--- src/rtl/clas_nbit_pipe_if.sv ---
// Operand/result bus of the pipelined CLA adder/subtractor.
// The input side (in_valid/in_ready) carries one operand beat per transfer,
// the output side (out_valid/out_ready) one result beat with its flags.
interface clas_nbit_pipe_if #(
   parameter int WIDTH = 16
);
   logic             in_valid;
   logic             in_ready;
   logic             sel;
   logic [WIDTH-1:0] a;
   logic [WIDTH-1:0] b;
   logic             out_valid;
   logic             out_ready;
   logic [WIDTH-1:0] result;
   logic             c_out;
   logic             ovf;
   logic             zero;
   logic             neg;

   // Producer of operands and consumer of results.
   modport master (
      output in_valid, sel, a, b, out_ready,
      input  in_ready, out_valid, result, c_out, ovf, zero, neg
   );

   // The adder/subtractor itself.
   modport slave (
      input  in_valid, sel, a, b, out_ready,
      output in_ready, out_valid, result, c_out, ovf, zero, neg
   );
endinterface

--- src/rtl/clas_nbit_pipe.sv ---
// Two-stage pipelined carry-look-ahead adder/subtractor.
// sel = 0 computes a + b, sel = 1 computes a + ~b + 1. Carries are resolved
// inside BLOCK-bit look-ahead groups and rippled group to group. Stage 1 adds
// the low ceil(NG/2) groups, stage 2 the remaining high groups using the
// registered boundary carry. A valid/ready handshake with backpressure holds
// up to two beats in flight.
module clas_nbit_pipe #(
   parameter int WIDTH = 16,
   parameter int BLOCK = 4
) (
   input  logic            clk,
   input  logic            rst,
   clas_nbit_pipe_if.slave bus
);

   localparam int NG    = WIDTH / BLOCK;
   localparam int NG_LO = (NG + 1) / 2;
   localparam int NG_HI = NG - NG_LO;
   localparam int LO    = NG_LO * BLOCK;
   localparam int HI    = WIDTH - LO;

   generate
      if (((WIDTH % BLOCK) != 0) || (NG < 2)) begin : g_bad_params
         $error("clas_nbit_pipe: WIDTH must be a multiple of BLOCK and WIDTH/BLOCK must be >= 2");
      end
   endgenerate

   // One look-ahead group. Each internal carry is a flat OR of products of
   // the g/p terms and the group carry-in, so nothing ripples inside a group.
   // Returns {group carry out, BLOCK sum bits}.
   function automatic logic [BLOCK:0] cla_group(
      input logic [BLOCK-1:0] x,
      input logic [BLOCK-1:0] y,
      input logic             cin
   );
      logic [BLOCK-1:0] g;
      logic [BLOCK-1:0] p;
      logic [BLOCK-1:0] s;
      logic [BLOCK:0]   c;
      logic             term;
      g = x & y;
      p = x | y;
      c = '0;
      for (int i = 0; i <= BLOCK; i++) begin
         // carry-in propagated through p[0..i-1]
         term = cin;
         for (int k = 0; k < i; k++) begin
            term = term & p[k];
         end
         c[i] = term;
         // generate at bit j propagated through p[j+1..i-1]
         for (int j = 0; j < i; j++) begin
            term = g[j];
            for (int k = j + 1; k < i; k++) begin
               term = term & p[k];
            end
            c[i] = c[i] | term;
         end
      end
      s = x ^ y ^ c[BLOCK-1:0];
      return {c[BLOCK], s};
   endfunction

   // Handshake state
   logic          r_s1_valid;
   logic          r_s2_valid;
   logic          w_in_ready;
   logic          w_in_xfer;
   logic          w_adv2;
   logic          w_out_xfer;

   // Stage-1 datapath
   logic [WIDTH-1:0] w_b_eff;
   logic [LO-1:0]    w_sum_lo;
   logic             w_carry_lo;
   logic [LO-1:0]    r_s1_sum_lo;
   logic             r_s1_carry;
   logic [HI-1:0]    r_s1_a_hi;
   logic [HI-1:0]    r_s1_b_hi;

   // Stage-2 datapath
   logic [HI-1:0]    w_sum_hi;
   logic             w_carry_hi;
   logic [WIDTH-1:0] w_result;
   logic             w_ovf;
   logic [WIDTH-1:0] r_result;
   logic             r_c_out;
   logic             r_ovf;
   logic             r_zero;
   logic             r_neg;

   // Stage 2 advances when it is empty or its result leaves this cycle;
   // in_ready depends only on pipeline state, out_ready and rst.
   assign w_adv2     = r_s1_valid && (!r_s2_valid || bus.out_ready);
   assign w_in_ready = !rst && (!r_s1_valid || w_adv2);
   assign w_in_xfer  = bus.in_valid && w_in_ready;
   assign w_out_xfer = r_s2_valid && bus.out_ready;

   // Subtraction inverts B; the +1 enters as the low carry-in.
   assign w_b_eff = bus.b ^ {WIDTH{bus.sel}};

   // Stage-1 groups: low half of the word, carry-in = sel.
   always_comb begin
      logic [BLOCK:0] grp;
      logic           c;
      // NOTE: defaults first so every path assigns every output; no latch.
      w_sum_lo = '0;
      grp      = '0;
      c        = bus.sel;
      for (int gi = 0; gi < NG_LO; gi++) begin
         grp = cla_group(bus.a[gi*BLOCK +: BLOCK], w_b_eff[gi*BLOCK +: BLOCK], c);
         w_sum_lo[gi*BLOCK +: BLOCK] = grp[BLOCK-1:0];
         c = grp[BLOCK];
      end
      w_carry_lo = c;
   end

   // Stage-2 groups: high half of the word, fed by the registered carry.
   always_comb begin
      logic [BLOCK:0] grp;
      logic           c;
      w_sum_hi = '0;
      grp      = '0;
      c        = r_s1_carry;
      for (int gi = 0; gi < NG_HI; gi++) begin
         grp = cla_group(r_s1_a_hi[gi*BLOCK +: BLOCK], r_s1_b_hi[gi*BLOCK +: BLOCK], c);
         w_sum_hi[gi*BLOCK +: BLOCK] = grp[BLOCK-1:0];
         c = grp[BLOCK];
      end
      w_carry_hi = c;
   end

   // Carry into the MSB is recovered from the MSB sum bit: a ^ b ^ s.
   assign w_result = {w_sum_hi, r_s1_sum_lo};
   assign w_ovf    = (r_s1_a_hi[HI-1] ^ r_s1_b_hi[HI-1] ^ w_sum_hi[HI-1]) ^ w_carry_hi;

   // Stage-1 register: low sum, boundary carry and the untouched high operands.
   always_ff @(posedge clk or posedge rst) begin
      if (rst) begin
         r_s1_valid  <= 1'b0;
         r_s1_sum_lo <= '0;
         r_s1_carry  <= 1'b0;
         r_s1_a_hi   <= '0;
         r_s1_b_hi   <= '0;
      end else begin
         // NOTE: non-blocking so every register samples pre-edge values.
         if (w_in_xfer) begin
            r_s1_sum_lo <= w_sum_lo;
            r_s1_carry  <= w_carry_lo;
            r_s1_a_hi   <= bus.a[WIDTH-1:LO];
            r_s1_b_hi   <= w_b_eff[WIDTH-1:LO];
         end
         if (w_in_xfer) begin
            r_s1_valid <= 1'b1;
         end else if (w_adv2) begin
            r_s1_valid <= 1'b0;
         end
      end
   end

   // Stage-2 register: full result and flags, held while the consumer stalls.
   always_ff @(posedge clk or posedge rst) begin
      if (rst) begin
         r_s2_valid <= 1'b0;
         r_result   <= '0;
         r_c_out    <= 1'b0;
         r_ovf      <= 1'b0;
         r_zero     <= 1'b0;
         r_neg      <= 1'b0;
      end else begin
         if (w_adv2) begin
            r_result <= w_result;
            r_c_out  <= w_carry_hi;
            r_ovf    <= w_ovf;
            r_zero   <= (w_result == '0);
            r_neg    <= w_result[WIDTH-1];
         end
         if (w_adv2) begin
            r_s2_valid <= 1'b1;
         end else if (w_out_xfer) begin
            r_s2_valid <= 1'b0;
         end
      end
   end

   assign bus.in_ready  = w_in_ready;
   assign bus.out_valid = r_s2_valid;
   assign bus.result    = r_result;
   assign bus.c_out     = r_c_out;
   assign bus.ovf       = r_ovf;
   assign bus.zero      = r_zero;
   assign bus.neg       = r_neg;

endmodule

--- src/flat_wrapper.sv ---
// flat-port wrapper written by rule: the top's interface ports become plain ports
module clas_nbit_pipe_flat 
#(
   parameter int WIDTH = 16,
   parameter int BLOCK = 4
)
  (clk, rst, bus_in_valid, bus_sel, bus_a, bus_b, bus_out_ready, bus_in_ready, bus_out_valid, bus_result, bus_c_out, bus_ovf, bus_zero, bus_neg);
  clas_nbit_pipe_if #(.WIDTH(WIDTH)) bus_i ();
  input  logic clk;
  input  logic rst;
  input wire logic [$bits(bus_i.in_valid)-1:0] bus_in_valid;
  input wire logic [$bits(bus_i.sel)-1:0] bus_sel;
  input wire logic [$bits(bus_i.a)-1:0] bus_a;
  input wire logic [$bits(bus_i.b)-1:0] bus_b;
  input wire logic [$bits(bus_i.out_ready)-1:0] bus_out_ready;
  output wire logic [$bits(bus_i.in_ready)-1:0] bus_in_ready;
  output wire logic [$bits(bus_i.out_valid)-1:0] bus_out_valid;
  output wire logic [$bits(bus_i.result)-1:0] bus_result;
  output wire logic [$bits(bus_i.c_out)-1:0] bus_c_out;
  output wire logic [$bits(bus_i.ovf)-1:0] bus_ovf;
  output wire logic [$bits(bus_i.zero)-1:0] bus_zero;
  output wire logic [$bits(bus_i.neg)-1:0] bus_neg;
  assign bus_i.in_valid = bus_in_valid;
  assign bus_i.sel = bus_sel;
  assign bus_i.a = bus_a;
  assign bus_i.b = bus_b;
  assign bus_i.out_ready = bus_out_ready;
  assign bus_in_ready = bus_i.in_ready;
  assign bus_out_valid = bus_i.out_valid;
  assign bus_result = bus_i.result;
  assign bus_c_out = bus_i.c_out;
  assign bus_ovf = bus_i.ovf;
  assign bus_zero = bus_i.zero;
  assign bus_neg = bus_i.neg;
  clas_nbit_pipe #(.WIDTH(WIDTH), .BLOCK(BLOCK)) u_core (.clk(clk), .rst(rst), .bus(bus_i));
endmodule
--- config.mk ---
export PLATFORM = asap7
export DESIGN_NAME = clas_nbit_pipe_flat
export DESIGN_NICKNAME = d
export VERILOG_FILES = /design/src/rtl/clas_nbit_pipe_if.sv /design/src/rtl/clas_nbit_pipe.sv /design/src/flat_wrapper.sv
export SDC_FILE = /design/constraint.sdc
export NUM_CORES = 1
export LEC_CHECK = 0
export ABC_AREA = 1
export BUFFER_PORTS_ARGS = -buffer_cell BUFx2_ASAP7_75t_R
export CORE_MARGIN = 2
export CORE_UTILIZATION = 55
export CORNER = WC
export CTS_BUF_LIST = BUFx8_ASAP7_75t_R
export CTS_CLUSTER_DIAMETER = 20
export DETAILED_ROUTE_END_ITERATION = 10
export PLACE_DENSITY = 0.88
export RECOVER_POWER = 50
export SKIP_LAST_GASP = 1
export SLEW_MARGIN = 25
export SYNTH_ARGS = -nofsm -noshare
export SYNTH_HDL_FRONTEND = slang
export SYNTH_SLANG_ARGS = --single-unit
--- constraint.sdc ---
# times in ps, capacitances in fF
create_clock -name clk -period 740 [get_ports clk]
set_input_delay 0 -clock clk [delete_from_list [all_inputs] [get_ports clk]]
set_output_delay 0 -clock clk [all_outputs]
set_load 2 [all_outputs]
==> flow_metrics.tcl, run 1 <==
set metrics [dict create \
    fill_cells 345 \
    yosys.area.top_type "DFFASRHQNx1" \
    cts-root-buf "BUFx8" \
    avgSynthCellArea_um2 0.148 \
    cp_data_arrival_time_ps 722 \
    numPortBuffers 58 \
    worst_pin_slew_ps 253 \
    vias 2442 \
    layout_common_cells "88 x BUFx2, 49 x INVx1, 46 x DFFASRHQNx1, 46 x TIEHIx1, 32 x NAND2x1" \
    highest_layer "M5" \
    p_per_area_mw_per_mm2 4250 \
    cp-endpoint "u_core.bus.zero" \
    wl_m2_um 240 \
    grt_max_degree 38 \
    drive_gt1_share_pct 31.8 \
    final_cells 450 \
    ant_nets 0 \
    initial_utilization_pct 57.4 \
    clock.fmax_mhz 1460 \
    fin_nets 440 \
    cts_tree "done" \
    rr_startpoint "u_core.r_s1_a_hi[0]" \
    violations "negative hold slack" \
    layout_min_cycle_time_ps 683 \
    setup_tns_ps 0 \
    post-place-ws_ps 54.4 \
    yosysSeqAreaShare_pct 45.4 \
    relSlewSlack_pct 21.0 \
    synth_top_area_share_pct 45.4 \
    status "finished with violations" \
    synth_comb_area_leader "simple AND/OR/NAND/NOR gates" \
    place_area_um2 45.3 \
    clk_pin_slew_ps 26 \
    grt.total_usage_pct 5.78 \
    wirelength_um 681 \
    synthXorXnorAreaFrac_pct 7.09 \
    place_congestion 0.542 \
    die_w_um 12.4 \
    async_flop_share_pct 100 \
    setup_viol_count_final 0 \
    total_power_mw 0.206 \
    crit_start "u_core.r_s1_a_hi[0]" \
    p_leak_nw 408 \
    n_antenna_cell 0 \
    wire_per_inst_um 1.51 \
    fp-row-count 30 \
    cts_buffers 5 \
    die_h_um 12.4 \
    worstSkewPairLatency_ps 69 \
    hold_ws_ps -0.758 \
    syn_area_um2 38.4 \
    synthCells 259 \
    area_delta_synth_final_pct 26.0 \
    synth-simple-area-share_pct 16.8 \
    die-area_um2 153 \
    worstPathRequired_ps 779 \
    synthAdderAreaFrac_pct 7.44 \
    min_path_type "input pin to register" \
    finClkSkew_ps 4.12 \
    postCtsSetupBuffers 0 \
    grt_setup_unrepaired "no" \
    multi_input_area_um2 17.4 \
    vdd_drop_max_mv 1.45 \
    placed_cells 414 \
    crit_fanout 2 \
    drt_pass1_iterations 3 \
    period_share_pct 92.3 \
    worstRegToRegCells 13 \
    finalInstanceArea_um2 48.4 \
    critical_path_class "register to register" \
    fp.coreArea_um2 66.9 \
    clock_path_buffers 2 \
    cts_htree_levels 2 \
    fin_ws_ps 57.0 \
    synthTopCellsByArea "DFFASRHQNx1 45%, OAI21x1 8.8%, FAx1 7.4%, NAND2x1 7.3%, NOR2x1 5.7%" \
    synth-compound-area-share_pct 13.8 \
    r2r-end "u_core.bus.zero" \
    hold_viol_final 1 \
    clock_sinks 46 \
    synth_cell_type_count 27 \
    final_common_cell "BUFx2" \
    cp-end-kind "register" \
    worstSetupStartpointType "register" \
    hpwl_um 554 \
    dr_wl_m4_um 70 \
    avgViaCountPerCell 5.43 \
    ys_ff_latch 46 \
    synth_ff_type "DFFASRHQNx1" \
    grt.overflow.total 0 \
    maxCapViolations 0 \
    regArea_um2 17.4 \
    fin_util_pct 72.4 \
    ys_warn_count 1 \
    drc 0 \
    drt_iter0_markers 40 \
    pin_count 59 \
    grt_pass1_vias 2400 \
    ff2ff_setup_slack_ps 57 \
    dr_wl_m3_um 325 \
    grt_first_pass_wirelength_um 1150 \
    drv_slew 0 \
]
## layer usage
layer	global-route usage [%]	vias up
M6	0	0
M4	1.92	28
M5	2.86	0
M7	0	-
M3	11.3	146
M2	12.3	1311
M1	-	957
## registers in the layout (all words and copies together) (netlist names)
name,count
u_core.bus.result,16
u_core.r_s1_a_hi,8
u_core.r_s1_b_hi,8
u_core.r_s1_sum_lo,8
u_core.bus.c_out,1
u_core.bus.out_valid,1
u_core.bus.ovf,1
u_core.bus.zero,1
u_core.r_s1_carry,1
u_core.r_s1_valid,1
## power breakdown
group	leakage, nW	switching [mW]	internal (mW)	total, mW
clock network	19.3	0.0190	0.0192	0.0382
logic	283	0.0448	0.0383	0.0834
registers	106	0.0116	0.0723	0.0840
total	408	0.0755	0.130	0.206
## cell type report
cell class	instances	share of cell area, %
Clock inverter	3	0.422
Sequential cell	46	36.0
Timing Repair Buffer	89	13.5
Multi-Input combinational cell	151	35.8
Clock buffer	5	1.81
Tap cell	60	3.61
Inverter	50	4.67
Tie cell	46	4.16
## cells in the mapped netlist, drive strengths merged, types with 2 or more instances
cell and count:
NAND3 2, XNOR2 7, AND2 4, FA 14, AOI21 2, AO21 18
DFFASRHQN 46, INV 50, BUF 11, NOR2 28, XOR2 10, OAI21 29
NAND2 32, OR3 2
## how the worst min path moves through the flow
stage                             start              endpoint  depth (start not counted)
after floorplan           bus_out_ready  u_core.bus.out_valid                          1
after global routing           bus_b[8]   u_core.r_s1_b_hi[0]                          4
after global placement    bus_out_ready  u_core.bus.out_valid                          2
final                          bus_b[9]   u_core.r_s1_b_hi[1]                          4
after CTS                      bus_b[9]   u_core.r_s1_b_hi[1]                          4
after detailed placement  bus_out_ready  u_core.bus.out_valid                          2
## repair_timing
action	4_1_cts	5_1_grt
gates resized for setup	0	0
hold buffers	28	0
endpoints found under the hold margin	36	0
## worst max-delay path, stage by stage (launching register included)
cell and delay, ps:
DFFASRHQNx1 113, FAx1 63, FAx1 39, INVx1 29
FAx1 40, FAx1 72, OAI21x1 36, NOR2x1 23
OAI21x1 26, INVx3 20, FAx1 86, AND4x1 64
NAND3x1 19, OAI21x1 22
## logic make-up after synthesis
kind of cell	count (synthesis)
DFF	46
xor gates and xnor gates	17
buffers and inverters	61
AOI/OAI and AO/OA	50
other	1
adders and majority gates	14
and+or+nand+nor	70
Note: power is estimated with default switching activity, not from simulation.
==> inputs of run 2 (changes only) <==
Settings changed: CORE_UTILIZATION 55 to 56, CTS_BUF_LIST BUFx8_ASAP7_75t_R to BUFx16f_ASAP7_75t_R, PLACE_DENSITY 0.88 to 0.89.
==> flow_metrics.tcl, run 2 (synthesized netlist as in run 1, its figures left out) <==
set metrics [dict create \
    status "finished, final reports clean" \
    vdd_drop_max_mv 1.57 \
    critical_path_class "register to register" \
    layout_common_cells "71 x BUFx2, 49 x INVx1, 46 x DFFASRHQNx1, 46 x TIEHIx1, 32 x NAND2x1" \
    pin_count 59 \
    cts_htree_levels 2 \
    area_delta_synth_final_pct 24.7 \
    grt_first_pass_wirelength_um 1130 \
    clock_sinks 46 \
    worst_pin_slew_ps 252 \
    grt.overflow.total 0 \
    grt_pass1_vias 2318 \
    cp_slowest_stage_delay_ps 109 \
    clk_pin_slew_ps 16 \
    initial_utilization_pct 57.8 \
    clock_path_buffers 2 \
    layout_min_cycle_time_ps 702 \
    postCtsSetupBuffers 0 \
    cpMostUsedCell "FAx1" \
    cts_buffers 5 \
    wire_per_inst_um 1.54 \
    largest_reg_flops 16 \
    fin_nets 423 \
    hold_viol_final 0 \
    die_h_um 12.3 \
    min_path_type "input pin to register" \
    cts-root-buf "BUFx16f" \
    cp_data_arrival_time_ps 723 \
    fp-row-count 30 \
    cpMaxStageDelayCell "DFFASRHQNx1" \
    worstSkewPairLatency_ps 56 \
    worstSetupStartpointType "register" \
    post-place-ws_ps 58.2 \
    drv_slew 0 \
    cp_top_family "adder cells" \
    drt_pass1_iterations 3 \
    cts_tree "done" \
    period_share_pct 94.8 \
    setup_viol_count_final 0 \
    avgViaCountPerCell 5.50 \
    grt_max_degree 29 \
    p_leak_nw 411 \
    fill_cells 334 \
    cp_cell_sequence "FAx1 > FAx1 > INVx1 > FAx1 > FAx1 > OAI21x1 > NOR2x1 > OAI21x1 > INVx3 > FAx1 > AND4x1 > NAND3x1 > OAI21x1" \
    final_common_cell "BUFx2" \
    vias 2380 \
    finClkSkew_ps 3.40 \
    crit_fanout 2 \
    clock.fmax_mhz 1420 \
    die_w_um 12.3 \
    ff2ff_setup_slack_ps 38 \
    ant_nets 0 \
    relSlewSlack_pct 21.3 \
    fin_ws_ps 38.2 \
    grt_setup_unrepaired "no" \
    drt_iter0_markers 66 \
    grt.total_usage_pct 5.66 \
    drive_gt1_share_pct 28.7 \
    place_congestion 0.542 \
    drc 0 \
    fin_util_pct 72.1 \
    numPortBuffers 58 \
    n_antenna_cell 0 \
    die-area_um2 151 \
    path_buf_inv 2 \
    hpwl_um 548 \
    p_per_area_mw_per_mm2 4730 \
    worstPathRequired_ps 762 \
    setup_tns_ps 0 \
    total_power_mw 0.227 \
    wirelength_um 665 \
    maxCapViolations 0 \
    cp-end-kind "register" \
    fp.coreArea_um2 66.5 \
]
-- run 2: changes by cell type in the layout (fill, tap and decap cells not counted) --
cell,change
BUFx16f,+5
BUFx2,-17
BUFx5,-1
BUFx6f,+1
BUFx8,-5
-- run 2: report_power, final --
part	internal, mW	switching, mW	leakage, nW
clock network	0.0376	0.0219	38.2
logic	0.0374	0.0451	267
registers	0.0726	0.0118	106
total	0.148	0.0788	411
-- run 2: final cells by class --
class / instances / area, um^2 / share of cell area [%]
tie: 46 / 2.01 / 4.20
inverter: 50 / 2.26 / 4.71
tap: 60 / 1.75 / 3.65
timing repair buffer: 72 / 5.32 / 11.1
clock inverter: 3 / 0.204 / 0.426
clock buffer: 5 / 1.60 / 3.35
multi-input combinational: 151 / 17.4 / 36.2
sequential: 46 / 17.4 / 36.4
-- run 2: worst paths after layout --
| kind | cells after the start | startpoint | end |
|---|---|---|---|
| setup reg to reg | 13 | u_core.r_s1_a_hi[0] | u_core.bus.zero |
| min in group asynchronous | 3 | rst | u_core.r_s1_a_hi[2] |
| hold reg to reg | 1 | u_core.r_s1_a_hi[1] | u_core.r_s1_a_hi[1] |
| setup / recovery | 13 | u_core.r_s1_a_hi[0] | u_core.bus.zero |
| hold / removal | 4 | bus_a[14] | u_core.r_s1_a_hi[6] |
| max in group asynchronous | 4 | rst | u_core.bus.result[5] |
-- run 2: routing by layer --
layer,vias up,routed length (um),track usage [%]
M7,-,0,0
M6,0,0,0
M5,0,38,2.41
M4,31,74,2.22
M3,149,317,11.2
M2,1277,235,12.0
M1,923,-,-
-- run 2: worst min-delay path, delay by kind of cell --
kind / cells / cell delay [ps]
AOI/OAI and AO/OA: 1 / 13
buffers and inverters: 2 / 49
and+or+nand+nor: 1 / 18
-- run 2: stage by stage --
stage               hold WS, ps  std cells  instance area [um^2]
floorplan                 -7.48        304                  40.4
global placement           22.5        414                  45.3
detailed placement         23.7        414                  45.3
CTS                        3.11        433                  48.0
global route               3.51        433                  47.9
finish                     3.03        433                  47.9
-- run 2: what timing repair did --
item / 4_1_cts / 5_1_grt
gates resized for setup: 0 / 0
hold buffers: 11 / 0
endpoints found under the setup margin: 0 / 0
hold endpoints to repair: 29 / 0
==> inputs of run 3 (changes only) <==
Settings changed: CORE_UTILIZATION 56 to 50, CTS_BUF_LIST BUFx16f_ASAP7_75t_R to not set, PLACE_DENSITY 0.89 to 0.81.
==> flow_metrics.tcl, run 3 (synthesized netlist as in run 1, its figures left out) <==
set metrics [dict create \
    dr_wl_m3_um 374 \
    p_leak_nw 456 \
    dr_wl_m4_um 70 \
    rr_startpoint "u_core.r_s1_a_hi[0]" \
    ff2ff_setup_slack_ps 42 \
    switching_share_pct 37.1 \
    holdPathEnd "u_core.r_s1_carry" \
    worstSetupStartpointType "register" \
    grt_max_degree 36 \
    drv_slew 0 \
    multi_input_area_um2 17.4 \
    fp-row-count 31 \
    worst_pin_slew_ps 125 \
    worstPathRequired_ps 795 \
    worstSkewPairLatency_ps 84 \
    min_path_type "input pin to register" \
    clock.fmax_mhz 1430 \
    clkPwrFrac_pct 16.1 \
    cp_cell_sequence "FAx1 > FAx1 > INVx1 > FAx1 > FAx1 > OAI21x1 > NOR2x1 > OAI21x1 > INVx3 > FAx1 > AND4x1 > NAND3x1 > OAI21x1" \
    cpMostUsedCell "FAx1" \
    cts_htree_levels 2 \
    n_antenna_cell 0 \
    cts_tree "done" \
    fin_nets 485 \
    post_cts_resized 0 \
    pin_count 59 \
    largest_reg_flops 16 \
    regArea_um2 17.4 \
    seq_power_share_pct 40.7 \
    grt_first_pass_wirelength_um 1230 \
    p_per_area_mw_per_mm2 3980 \
    holdPathStages 5 \
    grt_pass1_vias 2606 \
    r2r-end "u_core.bus.zero" \
    vdd_drop_max_mv 1.17 \
    area_delta_synth_final_pct 34.5 \
    cp-end-kind "register" \
    avgViaCountPerCell 5.38 \
    drt_iter0_markers 71 \
    cts-root-buf "BUFx2" \
    final_common_cell "BUFx2" \
    hpwl_um 560 \
    grt_setup_unrepaired "no" \
    clock_path_buffers 2 \
    grt.overflow.total 0 \
    drive_gt1_share_pct 39.1 \
    internal_power_mw 0.129 \
    initial_utilization_pct 52.8 \
    maxCapViolations 0 \
    vias 2672 \
    grt.total_usage_pct 5.69 \
    min-delay-start "bus_b[7]" \
    final_cells 497 \
    worstRegToRegCells 13 \
    postCtsHoldBufs 67 \
    status "finished, final reports clean" \
    cts_buffers 5 \
    combPwrFrac_pct 43.2 \
    ant_nets 0 \
    relSlewSlack_pct 61.0 \
    place_congestion 0.547 \
    cp_data_arrival_time_ps 752 \
    numPortBuffers 58 \
    placed_cells 417 \
    drc 0 \
    die_h_um 12.8 \
    period_share_pct 94.3 \
    fill_cells 370 \
    critical_path_class "register to register" \
    finClkSkew_ps 9.29 \
    hold_viol_final 0 \
    layout_min_cycle_time_ps 698 \
    fin_ws_ps 42.2 \
    power_switching_mw 0.0764 \
    postCtsSetupBuffers 0 \
    drt_pass1_iterations 3 \
    layout_common_cells "136 x BUFx2, 48 x INVx1, 46 x DFFASRHQNx1, 46 x TIEHIx1, 32 x NAND2x1" \
    cpMaxStageDelayCell "DFFASRHQNx1" \
    crit_fanout 2 \
    clock_sinks 46 \
    die_w_um 12.8 \
    wirelength_um 740 \
    cp_slowest_stage_delay_ps 124 \
    setup_tns_ps 0 \
    wire_per_inst_um 1.49 \
    fp.coreArea_um2 72.8 \
    post-place-ws_ps 55.3 \
    setup_viol_count_final 0 \
    die-area_um2 163 \
    wl_m2_um 259 \
    clk_pin_slew_ps 64 \
]
-- run 3: cell count changes in the layout (fill, tap and decap cells not counted), sizes merged --
cell	previous run	this run
INV	53	51
BUF	77	141
-- run 3: worst max-delay path, delay by kind of cell (launching register included) --
family                     cells  cell delay [ps]
AOI/OAI and AO/OA              3               87
adders and majority gates      5              296
buffers and inverters          2               50
DFF                            1              124
and+or+nand+nor                3              110
-- run 3: worst max-delay path by stage --
stage | startpoint | endpoint | cells after the start
finish | u_core.r_s1_a_hi[0] | u_core.bus.zero | 13
global placement | u_core.r_s1_a_hi[0] | u_core.bus.zero | 13
global route | u_core.r_s1_a_hi[0] | u_core.bus.zero | 13
floorplan | u_core.r_s1_a_hi[0] | u_core.bus.zero | 13
detailed placement | u_core.r_s1_a_hi[0] | u_core.bus.zero | 13
CTS | u_core.r_s1_a_hi[0] | u_core.bus.zero | 13
-- run 3: routing by layer --
layer  up-vias  share of wire, %  GRT usage [%]
M1        1047                 -              -
M7           -                 0              0
M5           0               4.9           2.52
M6           0                 0              0
M3         142                51           11.7
M2        1452                35           11.6
M4          31               9.5           1.91
-- run 3: layout make-up --
| type | instances | share of cell area (%) |
|---|---|---|
| Tie cell | 46 | 3.89 |
| Clock inverter | 1 | 0.141 |
| Tap cell | 62 | 3.50 |
| Inverter | 50 | 4.37 |
| Sequential cell | 46 | 33.7 |
| Clock buffer | 7 | 1.49 |
| Multi-Input combinational cell | 151 | 33.6 |
| Timing Repair Buffer | 134 | 19.3 |
-- run 3: power by group through the flow --
stage / sequential, mW / combinational [mW] / clock, mW
2_1_floorplan: 0.0836 / 0.0641 / 0
3_3_place_gp: 0.0851 / 0.0812 / 0
3_5_place_dp: 0.0856 / 0.0822 / 0
4_1_cts: 0.0840 / 0.0890 / 0.0333
5_1_grt: 0.0849 / 0.0948 / 0.0351
6_report: 0.0839 / 0.0890 / 0.0331
-- run 3: through the flow --
| stage | total power [mW] | utilization [%] | area, um^2 | hold WS, ps |
|---|---|---|---|---|
| after floorplan | 0.148 | - | 40.4 | -7.48 |
| after global placement | 0.166 | 62.4 | 45.4 | 22.4 |
| after detailed placement | 0.168 | 62.4 | 45.4 | 26.6 |
| after CTS | 0.206 | 70.3 | 51.1 | 1.96 |
| after global routing | 0.215 | 71.0 | 51.7 | 4.59 |
| final | 0.206 | 71.0 | 51.7 | 7.33 |
